--- src/rtl/lif_array.sv ---
// Multi-channel leaky integrate-and-fire neuron array with shift leak, saturating integration,
// shared threshold and refractory hold-off. Optional per-channel spike counters: LIF_SPIKE_COUNT_EN.
module lif_array #(
   parameter int unsigned WIDTH      = 8,
   parameter int unsigned CHANNELS   = 4,
   parameter int unsigned LEAK_SHIFT = 2,
   parameter int unsigned REFRACT    = 3,
   localparam int unsigned CW        = $clog2(CHANNELS)
) (
   input  logic                clk,
   input  logic                reset_n,
   input  logic                en,
   input  logic [WIDTH-1:0]    current,
   input  logic [CW-1:0]       current_ch,
   input  logic                current_valid,
   input  logic [WIDTH-1:0]    threshold,
   input  logic [CW-1:0]       rd_ch,
   output logic [WIDTH-1:0]    state,
   output logic [CHANNELS-1:0] spike,
   output logic [CHANNELS-1:0] refractory
`ifdef LIF_SPIKE_COUNT_EN
   ,
   input  logic                clear_counts,
   output logic [7:0]          spike_count
`endif
);

   // Keep the hold-off counter at least one bit wide so REFRACT == 0 still elaborates.
   localparam int unsigned RW = (REFRACT > 0) ? $clog2(REFRACT + 1) : 1;

   logic [WIDTH-1:0]    v_q   [CHANNELS];
   logic [WIDTH-1:0]    v_d   [CHANNELS];
   logic [WIDTH-1:0]    n_sat [CHANNELS];
   logic [RW-1:0]       r_q   [CHANNELS];
   logic [RW-1:0]       r_d   [CHANNELS];
   logic [CHANNELS-1:0] fire;
   logic [CHANNELS-1:0] spike_q;
   logic [CHANNELS-1:0] spike_d;

   for (genvar g = 0; g < CHANNELS; g++) begin : g_ch
      logic             hit;
      logic [WIDTH-1:0] inj;
      logic [WIDTH-1:0] leak;
      logic [WIDTH:0]   sum;

      // Out-of-range current_ch never matches any channel, so the input is dropped.
      assign hit  = current_valid && (current_ch == CW'(g));
      assign inj  = hit ? current : '0;
      assign leak = v_q[g] >> LEAK_SHIFT;
      assign sum  = {1'b0, v_q[g]} - {1'b0, leak} + {1'b0, inj};
      assign n_sat[g] = sum[WIDTH] ? {WIDTH{1'b1}} : sum[WIDTH-1:0];
      assign fire[g]  = (n_sat[g] >= threshold);
      assign refractory[g] = (r_q[g] != '0);
   end

   always_comb begin
      for (int i = 0; i < CHANNELS; i++) begin
         v_d[i]     = v_q[i];
         r_d[i]     = r_q[i];
         spike_d[i] = 1'b0;
         if (en) begin
            if (r_q[i] != '0) begin
               v_d[i] = '0;
               r_d[i] = r_q[i] - 1'b1;
            end else if (fire[i]) begin
               v_d[i]     = '0;
               r_d[i]     = RW'(REFRACT);
               spike_d[i] = 1'b1;
            end else begin
               v_d[i] = n_sat[i];
            end
         end
      end
   end

   always_ff @(posedge clk or negedge reset_n) begin
      if (!reset_n) begin
         for (int i = 0; i < CHANNELS; i++) begin
            v_q[i] <= '0;
            r_q[i] <= '0;
         end
         spike_q <= '0;
      end else begin
         for (int i = 0; i < CHANNELS; i++) begin
            v_q[i] <= v_d[i];
            r_q[i] <= r_d[i];
         end
         spike_q <= spike_d;
      end
   end

   assign spike = spike_q;

   if (CHANNELS == (1 << CW)) begin : g_rd_full
      assign state = v_q[rd_ch];
   end else begin : g_rd_part
      assign state = (rd_ch < CW'(CHANNELS)) ? v_q[rd_ch] : '0;
   end

`ifdef LIF_SPIKE_COUNT_EN
   logic [7:0] cnt_q [CHANNELS];
   logic [7:0] cnt_d [CHANNELS];

   // Clear beats a coincident fire; counts saturate at 255.
   always_comb begin
      for (int i = 0; i < CHANNELS; i++) begin
         cnt_d[i] = cnt_q[i];
         if (clear_counts) begin
            cnt_d[i] = '0;
         end else if (spike_d[i] && (cnt_q[i] != 8'hff)) begin
            cnt_d[i] = cnt_q[i] + 8'd1;
         end
      end
   end

   always_ff @(posedge clk or negedge reset_n) begin
      if (!reset_n) begin
         for (int i = 0; i < CHANNELS; i++) begin
            cnt_q[i] <= '0;
         end
      end else begin
         for (int i = 0; i < CHANNELS; i++) begin
            cnt_q[i] <= cnt_d[i];
         end
      end
   end

   if (CHANNELS == (1 << CW)) begin : g_cnt_full
      assign spike_count = cnt_q[rd_ch];
   end else begin : g_cnt_part
      assign spike_count = (rd_ch < CW'(CHANNELS)) ? cnt_q[rd_ch] : '0;
   end
`endif

endmodule
--- config.mk ---
export PLATFORM = ihp-sg13g2
export DESIGN_NAME = lif_array
export DESIGN_NICKNAME = d
export VERILOG_FILES = /design/src/rtl/lif_array.sv
export SDC_FILE = /design/constraint.sdc
export NUM_CORES = 1
export LEC_CHECK = 0
export ABC_AREA = 1
export BUFFER_PORTS_ARGS = -buffer_cell sg13g2_buf_4
export CAP_MARGIN = 20
export CELL_PAD_IN_SITES_DETAIL_PLACEMENT = 2
export CELL_PAD_IN_SITES_GLOBAL_PLACEMENT = 2
export CORE_MARGIN = 22
export CORE_UTILIZATION = 29
export DETAILED_ROUTE_END_ITERATION = 12
export GPL_TIMING_DRIVEN = 0
export HOLD_SLACK_MARGIN = 0.02
export MAX_ROUTING_LAYER = Metal4
export PLACE_DENSITY_LB_ADDON = 0.1
export SYNTH_ARGS = -nofsm -noshare
export SYNTH_HDL_FRONTEND = slang
export SYNTH_SLANG_ARGS = --single-unit
--- constraint.sdc ---
create_clock -name clk -period 4.7 [get_ports clk]
set_clock_uncertainty 0.1 [all_clocks]
set_input_delay 0.705 -clock clk [delete_from_list [all_inputs] [get_ports clk]]
set_output_delay 0.705 -clock clk [all_outputs]
set_load 0.05 [all_outputs]
=== Yosys cells after proc, flatten, opt, wreduce, memory -nomap -nowiden ===
Cells that the tools add are included.

* Register bits: 44
* Input bits: 24
* Output and inout port bits: 16
* Logic and storage cells: 86

* $add $sub $neg: 12
* Order comparisons: 5
* Equality and inequality tests: 3
* Mux-type cells: 39
* Bitwise gates (word level): 1
* Reduce and logical (&&, ||, !) cells: 17

{| class="wikitable"
|+ Operators by type and width
! operator !! number
|-
| 2-to-1 mux 8 bit || 18
|-
| adder 9 x 8 -> 9 bit || 4
|-
| subtractor 8 x 6 -> 9 bit || 4
|-
| greater-or-equal comparator 8 bit || 4
|-
| binary-select mux 8 bit (select 2 bit) || 1
|-
| 2-to-1 mux 2 bit || 8
|-
| nonzero test 2 bit || 8
|-
| 2-to-1 mux 1 bit || 12
|-
| AND reduction 2 bit || 4
|-
| subtractor 2 x 1 -> 2 bit (second input constant) || 4
|-
| equality test 2 bit (second input constant) || 2
|-
| logical AND 1 bit || 4
|-
| greater-or-equal comparator 3 bit (second input constant) || 1
|-
| inverter 2 -> 3 bit || 1
|-
| equality test 2 x 1 -> 1 bit (second input constant) || 1
|-
| logical NOT 2 bit || 1
|}

=== Longest topological paths before layout ===
Gate-level depths: netlist (run 1).

* Depth after elaboration: 9
* Gate-level depth with buffers: 34
* Mapped depth without buffers: 32

=== Least setup slack after synthesis (run 1) ===
No wires, ideal clock.

* Path kind: in2reg
* Start: input port current_ch[0]
* End: register v_q (netlist bit g_ch[0].leak[3])
* Library setup time: 118 ps
* Arrival time: 2634 ps
* Required time: 4482 ps
* Slack: 1849 ps
* Stages: 32
* Path buffers: 3
* Cells stage by stage: buf_16 nor3_2 buf_8 nand3_1 nand3_1 and2_1 inv_2 xnor2_1 nand2_1 nand2_2 nand2_2 nand2_2 nand2_2 nand2_2 nand2_2 nand2_2 nand2_2 nand2_2 nand2_2 nand2_2 nor2_1 nor2_2 nand2_1 nand2_2 nand2_2 nand2_2 nand2_2 nand2_2 nand2_2 buf_8 nand3_1 nand2_2

* Longest elaborated chain between the ends: 8

{| class="wikitable"
|+ Ends and longest elaborated chain
! what !! line !! RTL
|-
| start: declaration || 14 || <nowiki>input logic [CW-1:0] current_ch,</nowiki>
|-
| logical NOT 2 bit * || 47 || <nowiki>assign hit = current_valid && (current_ch == CW'(g));</nowiki>
|-
| logical AND 1 bit * || 47 ||
|-
| 2-to-1 mux 8 bit * || 48 || <nowiki>assign inj = hit ? current : '0;</nowiki>
|-
| adder 9 x 8 -> 9 bit * || 50 || <nowiki>assign sum = {1'b0, v_q[g]} - {1'b0, leak} + {1'b0, inj};</nowiki>
|-
| 2-to-1 mux 8 bit * || 51 || <nowiki>assign n_sat[g] = sum[WIDTH] ? {WIDTH{1'b1}} : sum[WIDTH-1:0];</nowiki>
|-
| greater-or-equal comparator 8 bit || 52 || <nowiki>assign fire[g] = (n_sat[g] >= threshold);</nowiki>
|-
| 2-to-1 mux 8 bit * || 65 || <nowiki>end else if (fire[i]) begin</nowiki>
|-
| 2-to-1 mux 8 bit * || 62 || <nowiki>if (r_q[i] != '0) begin</nowiki>
|-
| end signal: indexed assignment || 85 || <nowiki>v_q[i] <= v_d[i];</nowiki>
|-
| end: declaration || 31 || <nowiki>logic [WIDTH-1:0] v_q [CHANNELS];</nowiki>
|}

Every way passes the cells marked *; elsewhere a longest branch is shown, timed or not.
A chain may end at the register's enable or synchronous reset.

=== Worst setup path after layout (run 1) ===
* Start: input port current_ch[0]
* End: register v_q (netlist bit g_ch[3].leak[0])

* Longest elaborated chain between the ends: 8

{| class="wikitable"
|+ Ends and longest elaborated chain
! what !! line
|-
| equality test 2 bit * || 47
|-
| logical AND 1 bit * || 47
|-
| 2-to-1 mux 8 bit * || 48
|-
| adder 9 x 8 -> 9 bit * || 50
|-
| 2-to-1 mux 8 bit * || 51
|-
| greater-or-equal comparator 8 bit || 52
|-
| 2-to-1 mux 8 bit * || 65
|-
| 2-to-1 mux 8 bit * || 62
|}

Marks and branches as above.

==> results of run 1 <==
[worst paths after layout]
path	depth (start not counted)	from	slack [ns]	to
worst max-delay path	36	current_ch[0]	0.91	g_ch[3].leak[0]
worst min-delay path	2	r_q[1]	0.21	r_q[1]
worst max register to register	32	g_ch[3].leak[1]	1.71	g_ch[3].leak[0]
worst min register to register	2	r_q[1]	0.21	r_q[1]
max in group asynchronous	5	reset_n	2.84	r_q[3]
min in group asynchronous	2	reset_n	0.81	g_ch[2].leak[5]
[state kept, by name (all words and copies together), names as in the netlist]
name	cells
v_q	8
g_ch.leak	24
r_q	8
spike	4
[per-stage QoR]
step,instance area (sq um),hold WS [ns],power [W]
2_1_floorplan,8560,0.170,0.00187
4_1_cts,9490,0.204,0.00257
3_5_place_dp,9250,0.194,0.00230
6_report,9490,0.210,0.00255
5_1_grt,9490,0.226,0.00276
3_3_place_gp,9030,0.181,0.00219
[cell families (layout without fill, tap and decap cells)]
logic type	Yosys count	after routing
buffers and inverters	84	160
AOI/OAI and AO/OA	95	95
DFF	44	44
and+or+nand+nor	425	425
xor gates and xnor gates	84	84
[power by group through the flow]
stage,clock [W],sequential [W],combinational [W]
after floorplan,0,0.000698,0.00117
after global placement,0,0.000711,0.00148
after detailed placement,0,0.000715,0.00158
after CTS,0.000271,0.000709,0.00159
after global routing,0.000288,0.000720,0.00175
final,0.000266,0.000708,0.00157
[layer usage]
layer | global-route usage [%] | part of all wire (%)
Metal2 | 19.6 | 54
Metal3 | 11.9 | 43
Metal5 | - | 0
Metal4 | 0.126 | 2.9
[critical path: cells and delay by family]
kind                   cells  cell delay, ns
AO/OA/AOI/OAI              1            0.09
AND/OR/NAND/NOR           27            1.85
XOR/XNOR                   1            0.14
buffers and inverters      7            0.97
[synthesized netlist by cell type, drive strengths merged]
master and count:
and2 2, inv 60, dfrbpq 44, xor2 21, buf 24, nand3 62, nand2b 20, nor2 55
nand2 265, a21o 2, nor2b 13, a22oi 24, xnor2 63, a21oi 36, nand4 3, o21ai 33
nor3 5
[final cells by class]
class                           instances  area [sq um]
Inverter                               60           336
Sequential cell                        44          2160
Buffer                                 24           350
Timing Repair Buffer                   63           689
Multi-Input combinational cell        604          5720
Clock inverter                          4          21.8
Clock buffer                            9           212
Fill cell                            2192         19700
==> results.md, run 1 <==
- Vias in the first global route: 5320
- Post-CTS sizing: 0
- Post-CTS setup buffer count: 0
- Die Area: 46600 sq um
- XOR/XNOR share of the synthesized area: 14.2%
- Compound-Gate Fraction of Synth Area: 10.8%
- Largest area contributor in the netlist: dfrbpq_1
- Starting Density: 29.4%
- Non-filler cells, final: 808
- Fin. Hold Viols: 0
- Fin Setup TNS: 0 ns
- Mapped Cells: 732
- CP required: 4.66 ns
- Reg power frac: 27.8%
- Gr ovfl total: 0
- CP most frequent cell: nand2_2
- Crit-path max FO: 8
- PwrDens: 268 nW/um^2
- Clk sinks: 44
- Switching Share: 44.8%
- Largest net degree at the start of global routing: 9
- Peak VDD IR: 6.09 mV
- Combinational fraction of design power: 61.8%
- Hold Path Class: register to register
- ANT nets after route: 0
- Clock share of power: 10.4%
- Root Driver: buf_8
- Well Taps: 0
- Clock buffer depth: 2
- Drt pass-1 iters: 5
- Unrepaired setup endpoints after global routing: no
- Pre-CTS WS: 0.683 ns
- First-pass GRT wire length: 39200 um
- Largest stage delay, worst path: 0.21 ns
- Metal4 routed WL: 756 um
- Setup CP Type: primary input to register
- Vias: 4848
- GP Congestion: 0.591
- Simple-gate share of the synthesized area: 41.8%
- IO Count: 40
- Layout Utilization: 32.5%
- Post-synthesis mux area share: 0%
- GRT Overall Usage: 10.7%
- H-tree depth: 3
- Via density: 6.00
- Tmin final: 3.79 ns
- Hpwl dp: 21200 um
- Lkg Pwr: 1240 nW
- Syn_area_per_cell: 11.7 sq um
- Switching pwr: 0.00114 W
- Number of synthesized register bits: 44
- # diodes: 0
- DRT Metal2 WL: 14100 um
- CTS Hold Bufs: 0
- Routed WL: 25900 um
- Core Box Area: 29100 sq um
- Most frequent cells in the layout: 195 x nand2_1, 70 x nand2_2, 63 x xnor2_1
- Skew-Pair Late Insertion Delay: 0.18 ns
- Combinational family with the most area after synthesis: simple AND/OR/NAND/NOR gates
- Share of cells above drive strength 1: 17.3%
- Setup violations, final: 0
- Die Wd: 216 um
- Commonest non-fill, non-tap cell in the layout: nand2_1
- Slew HR: 86.5%
- Slowest CP cell: nor2b_2
- Final nets: 830
- Synth top area share: 25.2%
- FP Rows: 45
- Fin crit share: 80.7%
- Total CTS buffers: 9
- P_int: 0.00141 W
- Critical path endpoint category: register
- Post-Synthesis Cell Area: 8560 sq um
- Metal3 wire len: 11000 um
- Reg clk slew, reported paths: 0.03 ns
- I/O Buffers: 32
- Wire length per cell: 32.0 um
- Synth unique cells: 27
- Final Slew Violations: 0
- Yosys warning total: 1
- CTS tree: built
- Main area contributors after synthesis: dfrbpq_1 25%, nand2_1 17%, xnor2_1 11%
- Seq/Total Area, Yosys: 25.2%
- Syn-to-layout area delta: 10.8%
- Worst setup SP type: primary input
- Die height: 216 um
- Placed Cells: 795
- Pins over their fanout limit: 0
- Status: complete, no violations
- Max-Cap Viols: 0
- Critical path arrival: 3.76 ns
- Initial antenna violation count: 0
- Setup ws final: 0.906 ns
- Net Count, Synth: 756
- Worst-Margin Slew: 0.338 ns
- Initial drt markers: 199
- F_max: 264 MHz
- DRC Markers: 0
Note: power is estimated with default switching activity, not from simulation.
==> run 2, diff against run 1 <==
clock period = 3.9 ns   (was 4.7 ns; I/O delays follow)
==> run 2 against run 1 <==
Cell count rose by 0.37%; sequential power increased by 20%; global-route usage unchanged; sequential share of layout area is 0.10 points lower; core utilization grew 0.14 points; largest power group unchanged.
==> results.md, run 2 (synthesis results as in run 1) <==
- First-pass GRT wire length: 39200 um
- Vias in the first global route: 5320
- Final Slew Violations: 0
- Share of cells above drive strength 1: 17.6%
- Pre-CTS WS: 0.00292 ns
- Gr ovfl total: 0
- GRT Overall Usage: 10.7%
- Final nets: 833
- ANT nets after route: 0
- Slowest CP cell: buf_1
- Most frequent cells in the layout: 195 x nand2_1, 70 x nand2_2, 63 x xnor2_1
- Die Wd: 216 um
- # diodes: 0
- I/O Buffers: 32
- H-tree depth: 3
- Worst Reg2Reg Path Length in Cells: 30
- Metal3 wire len: 11000 um
- Hold Path Class: register to register
- FF-to-FF End: g_ch[0].leak[3]
- Clk sinks: 44
- Tmin final: 3.57 ns
- Max reg flops: 24
- Reg clk slew, reported paths: 0.03 ns
- Metal4 routed WL: 984 um
- Largest net degree at the start of global routing: 9
- Die height: 216 um
- IO Count: 40
- Pins over their fanout limit: 0
- Final instance area: 9530 sq um
- Skew-Pair Late Insertion Delay: 0.18 ns
- Fin. Hold Viols: 0
- Fin crit share: 91.6%
- Crit-path max FO: 8
- Routed WL: 25900 um
- CP required: 3.86 ns
- Critical path arrival: 3.53 ns
- Drt pass-1 iters: 4
- DRC Markers: 0
- Fillers: 2195
- Commonest non-fill, non-tap cell in the layout: nand2_1
- Starting Density: 29.4%
- Overall power: 0.00307 W
- Setup ws final: 0.328 ns
- Hold path start: r_q[1]
- Slew HR: 86.6%
- Fin Setup TNS: 0 ns
- Worst-Margin Slew: 0.336 ns
- Via density: 5.96
- Unrepaired setup endpoints after global routing: no
- FP Rows: 45
- Lkg Pwr: 1240 nW
- Status: complete, no violations
- Wire length per cell: 31.9 um
- Total CTS buffers: 9
- Critical path endpoint category: register
- Worst setup SP type: primary input
- Syn-to-layout area delta: 11.3%
- Well Taps: 0
- F_max: 280 MHz
- WHS: 0.210 ns
- Setup violations, final: 0
- Hpwl dp: 21200 um
- CP most frequent cell: nand2_2
- Core Box Area: 29100 sq um
- CTS tree: built
- Initial drt markers: 221
- CTS Hold Bufs: 0
- DRT Metal2 WL: 13900 um
- Peak VDD IR: 7.30 mV
- CP Capture Point: g_ch[2].leak[3]
- R2R setup slack: 0.92 ns
- GP Congestion: 0.591
- Total placed instance area: 9250 sq um
- CP Launch Point: current_ch[0]
- Max-Cap Viols: 0
- Setup CP Type: primary input to register
- PwrDens: 322 nW/um^2
- Die Area: 46600 sq um
- R2r startpoint: g_ch[0].leak[1]
- Clock buffer depth: 2
- Vias: 4836
- Initial antenna violation count: 0
- Root Driver: buf_8
- Largest stage delay, worst path: 0.19 ns
[run 2: changes by cell type in the layout (fill, tap and decap cells not counted), sizes merged]
| cell | delta |
|---|---|
| buf | +3 |
[run 2: worst min-delay path by stage]
stage	cells past startpoint	to	slack [ns]
6_report	2	r_q[1]	0.21
5_1_grt	2	r_q[3]	0.23
4_1_cts	2	r_q[3]	0.20
3_5_place_dp	2	r_q[3]	0.19
3_3_place_gp	2	r_q[3]	0.18
2_1_floorplan	2	r_q[1]	0.17
[run 2: critical path: cells and delay by family]
family | cells | cell delay [ns]
compound gates | 1 | 0.14
xor+xnor | 1 | 0.14
buf+inv | 7 | 0.92
simple gates | 24 | 1.76
[run 2: cell type report]
type	count	area, sq um	area share (%)
multi-input cells	604	5720	60.0
flip-flops and latches	44	2160	22.6
plain buffers	24	350	3.68
clock buffers	9	212	2.23
inverters	60	336	3.52
clock inverters	4	21.8	0.229
repair buffers	66	731	7.67
[run 2: routing by layer]
layer   GRT usage [%]  part of all wire (%)
Metal3           11.9                    42
Metal4          0.126                   3.8
Metal2           19.6                    54
Metal5              -                     0
[run 2: power by group]
group          total, W  switching (W)  internal [W]
Sequential     0.000853      0.0000747      0.000779
Clock          0.000320       0.000145      0.000173
Combinational   0.00190        0.00115      0.000746
[run 2: through the flow]
step | instances | utilization (%)
floorplan | 732 | -
global placement | 764 | 31.0
detailed placement | 795 | 31.7
CTS | 808 | 32.5
global route | 811 | 32.7
finish | 811 | 32.7
[run 2: repair_timing]
| action | in CTS | in global routing |
|---|---|---|
| endpoints found under the hold margin | 0 | 0 |
| gates resized for setup | 0 | 2 |
| setup endpoints to repair | 0 | 15 |
| setup buffers | 0 | 3 |
